### src/rtl/joystick_dir.sv
// Five-way direction switch reader: synchronise, debounce, press pulses and snake heading.
// Heading changes are committed on the game-step strobe; reversals onto the body are dropped.
module joystick_dir #(
  parameter int unsigned DEBOUNCE_CYCLES = 250000,
  parameter int unsigned CNT_W           = 18
) (
  input  logic       clk,
  input  logic       rst_n,
  input  logic       BTN_N,
  input  logic       BTN_E,
  input  logic       BTN_S,
  input  logic       BTN_W,
  input  logic       BTN_CENTRE,
  input  logic       tick,
  output logic [4:0] pressed,
  output logic [4:0] press_pulse,
  output logic [1:0] dir,
  output logic       dir_changed,
  output logic       pause_toggle
);

  localparam logic [CNT_W-1:0] CntMax = CNT_W'(DEBOUNCE_CYCLES - 1);

  logic [4:0]       w_raw;
  logic [4:0]       w_s;
  logic [4:0]       r_sync1;
  logic [4:0]       r_sync2;
  logic [4:0]       r_stable;
  logic [4:0]       w_stable_d;
  logic [CNT_W-1:0] r_cnt   [5];
  logic [CNT_W-1:0] w_cnt_d [5];
  logic [4:0]       r_pulse;
  logic [1:0]       r_dir;
  logic [1:0]       r_pending;
  logic             r_changed;
  logic [1:0]       w_cand;
  logic             w_cand_vld;
  logic             w_accept;

  assign w_raw = {BTN_CENTRE, BTN_W, BTN_S, BTN_E, BTN_N};
  assign w_s   = ~r_sync2;

  // Sync flops reset to the released (high) pad level so reset release never looks like a press.
  always_ff @(posedge clk or negedge rst_n) begin
    if (!rst_n) begin
      r_sync1 <= '1;
      r_sync2 <= '1;
    end else begin
      r_sync1 <= w_raw;
      r_sync2 <= r_sync1;
    end
  end

  always_comb begin
    w_stable_d = r_stable;
    for (int i = 0; i < 5; i++) begin
      w_cnt_d[i] = '0;
      if (w_s[i] != r_stable[i]) begin
        if (r_cnt[i] == CntMax) begin
          w_stable_d[i] = w_s[i];
        end else begin
          w_cnt_d[i] = r_cnt[i] + 1'b1;
        end
      end
    end
  end

  always_ff @(posedge clk or negedge rst_n) begin
    if (!rst_n) begin
      r_stable <= '0;
      r_pulse  <= '0;
      for (int i = 0; i < 5; i++) begin
        r_cnt[i] <= '0;
      end
    end else begin
      r_stable <= w_stable_d;
      r_pulse  <= w_stable_d & ~r_stable;
      for (int i = 0; i < 5; i++) begin
        r_cnt[i] <= w_cnt_d[i];
      end
    end
  end

  // Lowest index wins on simultaneous presses (N > E > S > W).
  always_comb begin
    w_cand     = 2'd0;
    w_cand_vld = 1'b0;
    for (int i = 3; i >= 0; i--) begin
      if (r_pulse[i]) begin
        w_cand     = 2'(i);
        w_cand_vld = 1'b1;
      end
    end
  end

  assign w_accept = w_cand_vld && (w_cand != (r_dir ^ 2'b10));

  always_ff @(posedge clk or negedge rst_n) begin
    if (!rst_n) begin
      r_dir     <= 2'd0;
      r_pending <= 2'd0;
      r_changed <= 1'b0;
    end else begin
      r_changed <= tick && (r_pending != r_dir);
      if (tick) begin
        r_dir <= r_pending;
      end
      if (w_accept) begin
        r_pending <= w_cand;
      end
    end
  end

  assign pressed      = r_stable;
  assign press_pulse  = r_pulse;
  assign dir          = r_dir;
  assign dir_changed  = r_changed;
  assign pause_toggle = r_pulse[4];

endmodule

### config.mk
export PLATFORM = asap7
export DESIGN_NAME = joystick_dir
export DESIGN_NICKNAME = d
export VERILOG_FILES = /design/src/rtl/joystick_dir.sv
export SDC_FILE = /design/constraint.sdc
export NUM_CORES = 1
export LEC_CHECK = 0
export ABC_AREA = 1
export BUFFER_PORTS_ARGS = -buffer_cell BUFx2_ASAP7_75t_R
export CAP_MARGIN = 20
export CORE_MARGIN = 1
export CORE_UTILIZATION = 30
export CORNER = TC
export CTS_BUF_LIST = BUFx4_ASAP7_75t_R BUFx8_ASAP7_75t_R BUFx16f_ASAP7_75t_R
export CTS_CLUSTER_SIZE = 25
export DETAILED_ROUTE_END_ITERATION = 6
export PLACE_DENSITY = 0.58
export SYNTH_ARGS = -nofsm -noshare
export SYNTH_HDL_FRONTEND = slang
export SYNTH_SLANG_ARGS = --single-unit
### constraint.sdc
# times in ps, capacitances in fF
create_clock -name clk -period 240 [get_ports clk]
set_clock_uncertainty 10 [all_clocks]
set_input_delay 12 -clock clk [delete_from_list [all_inputs] [get_ports clk]]
set_output_delay 12 -clock clk [all_outputs]
set_load 2 [all_outputs]
==> results of run 1 <==
[per-layer routing]
layer	wire length (µm)	track usage, %	vias to the layer above
M1	-	-	2889
M2	773	13.5	3896
M3	962	12.0	199
M4	92	1.60	24
M5	23	1.31	0
M6	0	0	0
M7	0	0	-
[what timing repair did]
item / in CTS / in global routing
hold buffers: 48 / 0
hold endpoints to repair: 123 / 0
setup buffers: 33 / 34
resized for setup: 21 / 28
pin swaps: 37 / 56
cloned: 0 / 0
setup endpoints to repair: 57 / 76
[worst max path at each step]
stage | startpoint | to | slack [ps] | depth (start not counted)
CTS | press_pulse[3]$_DFF_PN0_ | press_pulse[3] | -12 | 3
global route | press_pulse[3]$_DFF_PN0_ | press_pulse[3] | -20 | 3
detailed placement | r_cnt[54]$_DFF_PN0_ | r_cnt[69]$_DFF_PN0_ | -14 | 6
global placement | r_cnt[54]$_DFF_PN0_ | r_cnt[69]$_DFF_PN0_ | -11 | 6
floorplan | r_cnt[0]$_DFF_PN0_ | r_cnt[14]$_DFF_PN0_ | -10 | 6
finish | press_pulse[3]$_DFF_PN0_ | press_pulse[3] | -10 | 3
[area by class of cell]
class	instances	area [µm²]
Tap cell	132	3.85
Fill cell	1583	182
Timing Repair Buffer	256	22.2
Sequential cell	115	43.6
Tie cell	115	5.03
Multi-Input combinational cell	473	50.2
Inverter	114	5.35
Clock inverter	9	0.656
Clock buffer	23	6.07
[cells in the final DEF (no fill, tap or decap), types with 8 or more instances in the layout]
cell,instances
OAI21x1,27
AO21x1,23
BUFx3,181
BUFx16f,16
BUFx2,62
NAND3x1,25
NOR3x1,9
NOR2x1,94
INVx1,90
NAND2x1,82
AND4x1,8
BUFx6f,13
AND2x2,31
AND3x1,52
OR3x1,13
XOR2x2,20
AOI21x1,30
INVx2,27
NAND2x2,17
OA21x2,9
TIEHIx1,115
DFFASRHQNx1,115
NOR2x2,13
[per-stage QoR]
step                power, µW  std cells  utilization (%)
detailed placement        432       1091             37.3
CTS                      1280       1204             41.7
finish                   1280       1237             42.9
global placement          431       1091             37.3
floorplan                 397        821                -
global route             1320       1237             42.9
[state kept, by name (all words and copies together), names as in the netlist]
register	cells
dir	2
r_sync2	5
press_pulse	5
pressed	5
r_cnt	90
r_pending	2
r_sync1	5
dir_changed	1
[power by group through the flow]
stage / Sequential, µW / Combinational [µW] / Clock (µW)
finish: 346 / 98.6 / 834
CTS: 346 / 94.8 / 842
global route: 346 / 105 / 869
global placement: 354 / 77.9 / 0
floorplan: 354 / 42.5 / 0
detailed placement: 354 / 78.3 / 0
[cells by family after synthesis]
family	after synthesis	synth area share, %
compound gates	90	10.0
flops	115	44.9
other cells	1	0.0450
xor+xnor	20	3.30
simple gates	363	36.3
buf+inv	118	5.45
[worst max-delay path: cells and delay by family, from the launching register on]
kind,cells,cell delay [ps]
DFF,1,65
buffers and inverters,3,57
==> flow_summary.ini, run 1 <==
[critical_path]
cp-start-kind = register
slowest_delay_ps = 65
required_ps = 218
path_class = register to output pin
reg2reg_to = r_cnt[45]$_DFF_PN0_
slowest_stage = DFFASRHQNx1
path_max_fanout = 2
arrival_ps = 228
path_cells = INVx1 > BUFx3 > BUFx6f
reg2reg_slack_ps = -10
end_kind = output pin
reg2reg_depth = 6
r2r-start = r_cnt[42]$_DFF_PN0_

[power]
sequentialPowerShare_pct = 27.1
p_int_uw = 928
powerDensity_mw_per_mm2 = 9330
vdd_ir_drop_max_uv = 6850
switching_share_pct = 27.4
netSwitchingPower_uw = 351
combPwrFrac_pct = 7.7
clockPowerShare_pct = 65.2
p_leak_uw = 0.121

[timing]
setup_ws_ps = -10.0
relSlewSlack_pct = 66.8
rsz0062_at_grt = true
slew_viol_final = 0
setup_viol = 24
tns_ps = -113
fin_crit_sh_pct = 104
hold_ws_ps = 1.39
max_freq_mhz = 4000
hold_viol_final = 0
worst_pin_slew_ps = 106
fin_crit_ps = 250

[routing]
routed_wl_um = 1850
viasPerCell = 5.67
antenna_left = 0
drtIter0Drc = 109
dr.pass1.iters = 4
wl_per_cell_um = 1.50
vias = 7008
drc = 0

[place]
port_buffers = 21
gp_congestion = 0.522
place_area_um2 = 119
place_hpwl_um = 1340
dp_slack_ps = -14.4

[finish]
antenna_cells = 0
num-nets-final = 1100
drive_gt1_share_pct = 37.6
fin_area_um2 = 137
area_delta_synth_final_pct = 41.0

[clock_network]
numCtsBuffers = 17
root_buffer = BUFx4
clkTransAtPathRegs_ps = 13
htreeDepth = 4
cts_buffer_depth = 2
clock_latency_ps = 107
cts_sinks = 115
cts_tree = done

[logic_synthesis]
synth.area.top_cells = DFFASRHQNx1, NOR2x1, NAND2x1, INVx1, AND3x1
yosys_most_used_dff = DFFASRHQNx1
yosysSeqAreaShare_pct = 44.9
ys_top_cells_by_count = DFFASRHQNx1, INVx1, NOR2x1
yosys.area.top_type = DFFASRHQNx1
ys_warn_count = 1
synth.avg_cell_area_um2 = 0.137
yosysTopAreaCellShare_pct = 44.9
yosysUniqueCellTypes = 24
synthArstFlopShare_pct = 100
synth_most_common_cell = DFFASRHQNx1
syn_area_um2 = 97.2
syn_inst = 707
synth-seq-cells = 115

[grt]
grt_pass1_wl_um = 3080
grt_max_degree = 24
grt_usage_pct = 5.85
grt_overflow = 0
grt_pass1_vias = 6632

[floorplanning]
die_w_um = 20.0
core_um2 = 319
io_pins = 22
die_y_um = 20.0
initial_core_util_pct = 30.4
rows = 66
die-area_um2 = 400

[worst_hold_path]
holdCritPathClass = primary input to async pin

[run]
cap_violations = 0

[outcome]
status = finished, violations left
violations = negative setup slack
(Power assumes the default switching activity.)
==> run 2, diff against run 1 <==
- CELL_PAD_IN_SITES_DETAIL_PLACEMENT: not set -> 1
- CELL_PAD_IN_SITES_GLOBAL_PLACEMENT: not set -> 2
- PLACE_DENSITY: 0.58 -> 0.74
==> flow_summary.ini, run 2 (synthesized netlist as in run 1, its figures left out) <==
[outcome]
status = finished, violations left
violations = negative setup slack

[floorplanning]
die_w_um = 20.0
die_y_um = 20.0
die-area_um2 = 400
initial_core_util_pct = 30.4
rows = 66
core_um2 = 319
io_pins = 22

[timing]
rsz0062_at_grt = true
slew_viol_final = 0
relSlewSlack_pct = 66.4
worst_pin_slew_ps = 108
setup_ws_ps = -9.09
fin_crit_sh_pct = 104
hold_viol_final = 0
fin_crit_ps = 249
setup_viol = 24
tns_ps = -102
max_freq_mhz = 4010

[grt]
grt_overflow = 0
m2_usage_pct = 13.8
busiest_layer = M2
grt_usage_pct = 6.15
grt_pass1_vias = 6949
grt_use_m3_pct = 13.0
grt_pass1_wl_um = 3230
grt_max_degree = 27
grt_use_m4_pct = 1.53

[finish]
largest_reg_flops = 90
top_register = r_cnt
drive_gt1_share_pct = 38.0
fin_util_pct = 43.3
antenna_cells = 0
layout_common_cells = BUFx3, DFFASRHQNx1, TIEHIx1
layout_commonest_cell = BUFx3
num-nets-final = 1102
area_delta_synth_final_pct = 42.3

[critical_path]
cp-start-kind = register
end_kind = register
required_ps = 311
arrival_ps = 320
path_class = register to register
path_max_fanout = 7

[routing]
routed_wl_um = 1960
drc = 0
dr.pass1.iters = 2
vias = 7090
drtIter0Drc = 106
viasPerCell = 5.72
antenna_left = 0
wl_per_cell_um = 1.59

[clock_network]
cts_sinks = 115
clkTransAtPathRegs_ps = 14
root_buffer = BUFx4
cts_buffer_depth = 2
htreeDepth = 4
clock_latency_ps = 107
cts_tree = done
numCtsBuffers = 17

[worst_hold_path]
holdCritPathClass = primary input to register

[place]
gp_congestion = 0.532
place_hpwl_um = 1420
dp_slack_ps = -13.7
port_buffers = 21

[power]
vdd_ir_drop_max_uv = 6110
powerDensity_mw_per_mm2 = 9230
p_leak_uw = 0.123

[run]
cap_violations = 0
-- run 2: stage by stage --
stage          instance area [µm²]  hold slack (ps)  power [µW]  cells
2_1_floorplan                  103            -24.7         397    821
3_3_place_gp                   120             4.00         434   1092
3_5_place_dp                   120             3.39         435   1092
4_1_cts                        134             3.44        1290   1209
5_1_grt                        138             5.00        1320   1239
6_report                       138             5.22        1280   1239
-- run 2: path summary, 6_finish.rpt --
| path | to | cells after the start | slack, ps | from |
|---|---|---|---|---|
| setup / recovery | r_cnt[86]$_DFF_PN0_ | 6 | -9 | r_cnt[76]$_DFF_PN0_ |
| hold / removal | dir[1]$_DFFE_PN0P_ | 8 | 5 | tick |
| setup reg to reg | r_cnt[86]$_DFF_PN0_ | 6 | -9 | r_cnt[76]$_DFF_PN0_ |
| hold reg to reg | r_sync2[2]$_DFF_PN1_ | 1 | 32 | r_sync1[2]$_DFF_PN1_ |
| max in group asynchronous | r_cnt[34]$_DFF_PN0_ | 9 | 132 | rst_n |
| min in group asynchronous | r_cnt[31]$_DFF_PN0_ | 8 | 13 | rst_n |
-- run 2: critical path: stages, from the launching register on --
cell and delay (ps):
DFFASRHQNx1 74, AND2x2 32, NAND3x1 13, NOR2x1 22, NAND2x1 16, OAI21x1 34
AOI21x1 23
-- run 2: power by group --
group,leakage (µW),internal (µW),switching (µW)
Clock,0.0101,548,283
Combinational,0.0964,41.4,57.2
Sequential,0.0168,339,6.85
Total,0.123,929,347
-- run 2: per-layer routing --
metal	routed length (µm)	part of all wire [%]	up-vias
M7	0	0	-
M6	0	0	0
M5	30	1.5	0
M4	76	3.9	30
M3	1040	53	151
M2	812	41	4016
M1	-	-	2893
-- run 2: what timing repair did --
| item | CTS | global route |
|---|---|---|
| hold buffers | 48 | 0 |
| gates cloned | 0 | 0 |
| hold endpoints to repair | 123 | 0 |
| setup buffers | 37 | 31 |
| resized for setup | 22 | 32 |
| endpoints found under the setup margin | 52 | 73 |
| pin swaps | 45 | 59 |
-- run 2: cell type report --
| type | instances | area (µm²) |
|---|---|---|
| Inverter | 114 | 5.31 |
| Tie cell | 115 | 5.03 |
| Sequential cell | 115 | 43.6 |
| Tap cell | 132 | 3.85 |
| Timing Repair Buffer | 258 | 23.0 |
| Clock inverter | 9 | 0.656 |
| Fill cell | 2058 | 181 |
| Multi-Input combinational cell | 473 | 50.8 |
| Clock buffer | 23 | 6.07 |
==> run 3, diff against run 2 <==
- ABC_AREA: 1 -> 0
- PLACE_DENSITY: 0.74 -> 0.72
==> flow_summary.ini, run 3 <==
[outcome]
status = finished, violations left
violations = negative setup slack

[routing]
wl_per_cell_um = 1.72
vias = 5915
drc = 0
viasPerCell = 5.89
drtIter0Drc = 92
routed_wl_um = 1720
dr.pass1.iters = 3
antenna_left = 0

[power]
netSwitchingPower_uw = 342
powerDensity_mw_per_mm2 = 11000
vdd_ir_drop_max_uv = 5370
switching_share_pct = 26.9
sequentialPowerShare_pct = 27.4
clockPowerShare_pct = 64.0
p_leak_uw = 0.106
p_int_uw = 927
combPwrFrac_pct = 8.6

[critical_path]
required_ps = 315
slowest_stage = DFFASRHQNx1
path_buf_inv = 1
path_cells = OR5x1 > OR5x1 > BUFx3 > OR4x1 > XNOR2x1 > AND2x2
critical_path.top_delay_family = simple AND/OR/NAND/NOR gates
cp-start-kind = register
arrival_ps = 381
path_max_fanout = 3
cp_common_cell = OR5x1
slowest_delay_ps = 62
end_kind = register
path_class = register to register

[finish]
final_cells = 1004
layout_common_cells = BUFx3, DFFASRHQNx1, TIEHIx1
largest_reg_flops = 90
ff_latch_area_um2 = 43.6
top_register = r_cnt
drive_gt1_share_pct = 42.2
fill_cells = 1613
antenna_cells = 0
num-nets-final = 881
layout_commonest_cell = BUFx3
area_delta_synth_final_pct = 46.2
fin_util_pct = 44.8
multiInputGateArea_um2 = 33.0

[timing]
worst_pin_slew_ps = 106
setup_ws_ps = -65.2
hold_ws_ps = 5.65
slew_viol_final = 0
fin_crit_ps = 305
fin_crit_sh_pct = 127
hold_viol_final = 0
rsz0062_at_grt = true
relSlewSlack_pct = 66.7
max_freq_mhz = 3280
setup_viol = 83

[logic_synthesis]
synthArstFlopShare_pct = 100
ys_warn_count = 1
yosys.area.top_type = DFFASRHQNx1
synth.avg_cell_area_um2 = 0.157
synth_most_common_cell = DFFASRHQNx1
synth-seq-cells = 115
syn_inst = 503
synth.area.top_cells = DFFASRHQNx1, AND3x1, NAND2x1, OR3x1, XOR2x2
yosysUniqueCellTypes = 26
yosysSeqAreaShare_pct = 55.3
syn_area_um2 = 78.8
ys_top_cells_by_count = DFFASRHQNx1, AND3x1, NAND2x1
yosys_most_used_dff = DFFASRHQNx1
yosysTopAreaCellShare_pct = 55.3

[place]
dp_slack_ps = -60.4
place_hpwl_um = 1180
port_buffers = 21
gp_congestion = 0.534
dp.cells = 864

[worst_hold_path]
holdCritPathClass = primary input to register

[floorplanning]
io_pins = 22
die-area_um2 = 332
initial_core_util_pct = 30.7
die_y_um = 18.2
die_w_um = 18.2
core_um2 = 257
rows = 59

[grt]
grt_max_degree = 36
grt_usage_pct = 6.65
grt_overflow = 0
grt_pass1_wl_um = 2840
grt_pass1_vias = 6076

[clock_network]
cts_sinks = 115
root_buffer = BUFx4
clkTransAtPathRegs_ps = 14
htreeDepth = 4
cts_buffer_depth = 2
clock_latency_ps = 109
numCtsBuffers = 17
cts_tree = done

[run]
cap_violations = 0
==> run 3: changes by cell type after synthesis, sizes merged, moves of 14 or more <==
cell   before  now
NAND2      99   62
NOR2      107    8
INV       114   46
OR2         2   24
AOI21      30    0
OR4         6   24
OR3        14   36
NAND3      28    0
AO21       23    4
AND2       35   21
AND3       54   80
==> run 3: through the flow <==
step	cell area (µm²)	setup TNS, ps	power [µW]
3_3_place_gp	98.8	-2107	436
2_1_floorplan	84.1	-2685	404
6_report	115	-2614	1270
3_5_place_dp	98.8	-2321	438
4_1_cts	114	-2631	1270
5_1_grt	115	-3225	1310
==> run 3: logic make-up (layout without fill, tap and decap cells) <==
group | Yosys count | count (layout) | share of synthesized area (%)
buf+inv | 55 | 324 | 3.42
compound gates | 30 | 30 | 4.20
simple gates | 276 | 276 | 31.7
xor+xnor | 26 | 26 | 5.31
flops | 115 | 115 | 55.3
other cells | 1 | 115 | 0.0555
==> run 3: worst paths after layout <==
kind / startpoint / to / slack (ps) / cells after the start
setup / recovery: r_cnt[36]$_DFF_PN0_ / r_cnt[53]$_DFF_PN0_ / -65 / 6
hold / removal: tick / dir[1]$_DFFE_PN0P_ / 6 / 8
setup reg to reg: r_cnt[36]$_DFF_PN0_ / r_cnt[53]$_DFF_PN0_ / -65 / 6
hold reg to reg: r_sync1[4]$_DFF_PN1_ / r_sync2[4]$_DFF_PN1_ / 32 / 1
max in group asynchronous: rst_n / r_cnt[75]$_DFF_PN0_ / 125 / 9
min in group asynchronous: rst_n / r_cnt[40]$_DFF_PN0_ / 14 / 8
==> run 3: final cells by class <==
type / count / area share (%)
flip-flops and latches: 115 / 37.8
tie cells: 115 / 4.36
well taps: 118 / 2.98
clock buffers: 22 / 5.11
clock inverters: 10 / 0.607
repair buffers: 246 / 18.7
inverters: 46 / 1.80
multi-input cells: 332 / 28.6
==> run 3: power groups by stage <==
stage               sequential, µW  combinational [µW]  clock [µW]
finish                         348                 109         812
global route                   348                 115         843
CTS                            348                 106         820
detailed placement             356                81.6           0
global placement               356                80.0           0
floorplan                      360                44.5           0
==> run 3: repair_timing <==
item,CTS,global route
pin swaps,57,28
setup endpoints to repair,82,90
gates resized for setup,20,14
cloned,0,0
hold endpoints to repair,123,0
hold buffers,48,0
setup buffers,48,18
==> run 3: tightest hold or removal path: cells and delay by family <==
family / cells / cell delay (ps)
AOI/OAI and AO/OA: 1 / 16
and+or+nand+nor: 1 / 10
buffers and inverters: 6 / 98
==> run 3: layer usage <==
layer | up-vias | global-route usage (%) | routed length, µm
M7 | - | 0 | 0
M1 | 2334 | - | -
M3 | 167 | 14.9 | 955
M5 | 0 | 1.47 | 24
M6 | 0 | 0 | 0
M2 | 3387 | 14.1 | 669
M4 | 27 | 1.85 | 73
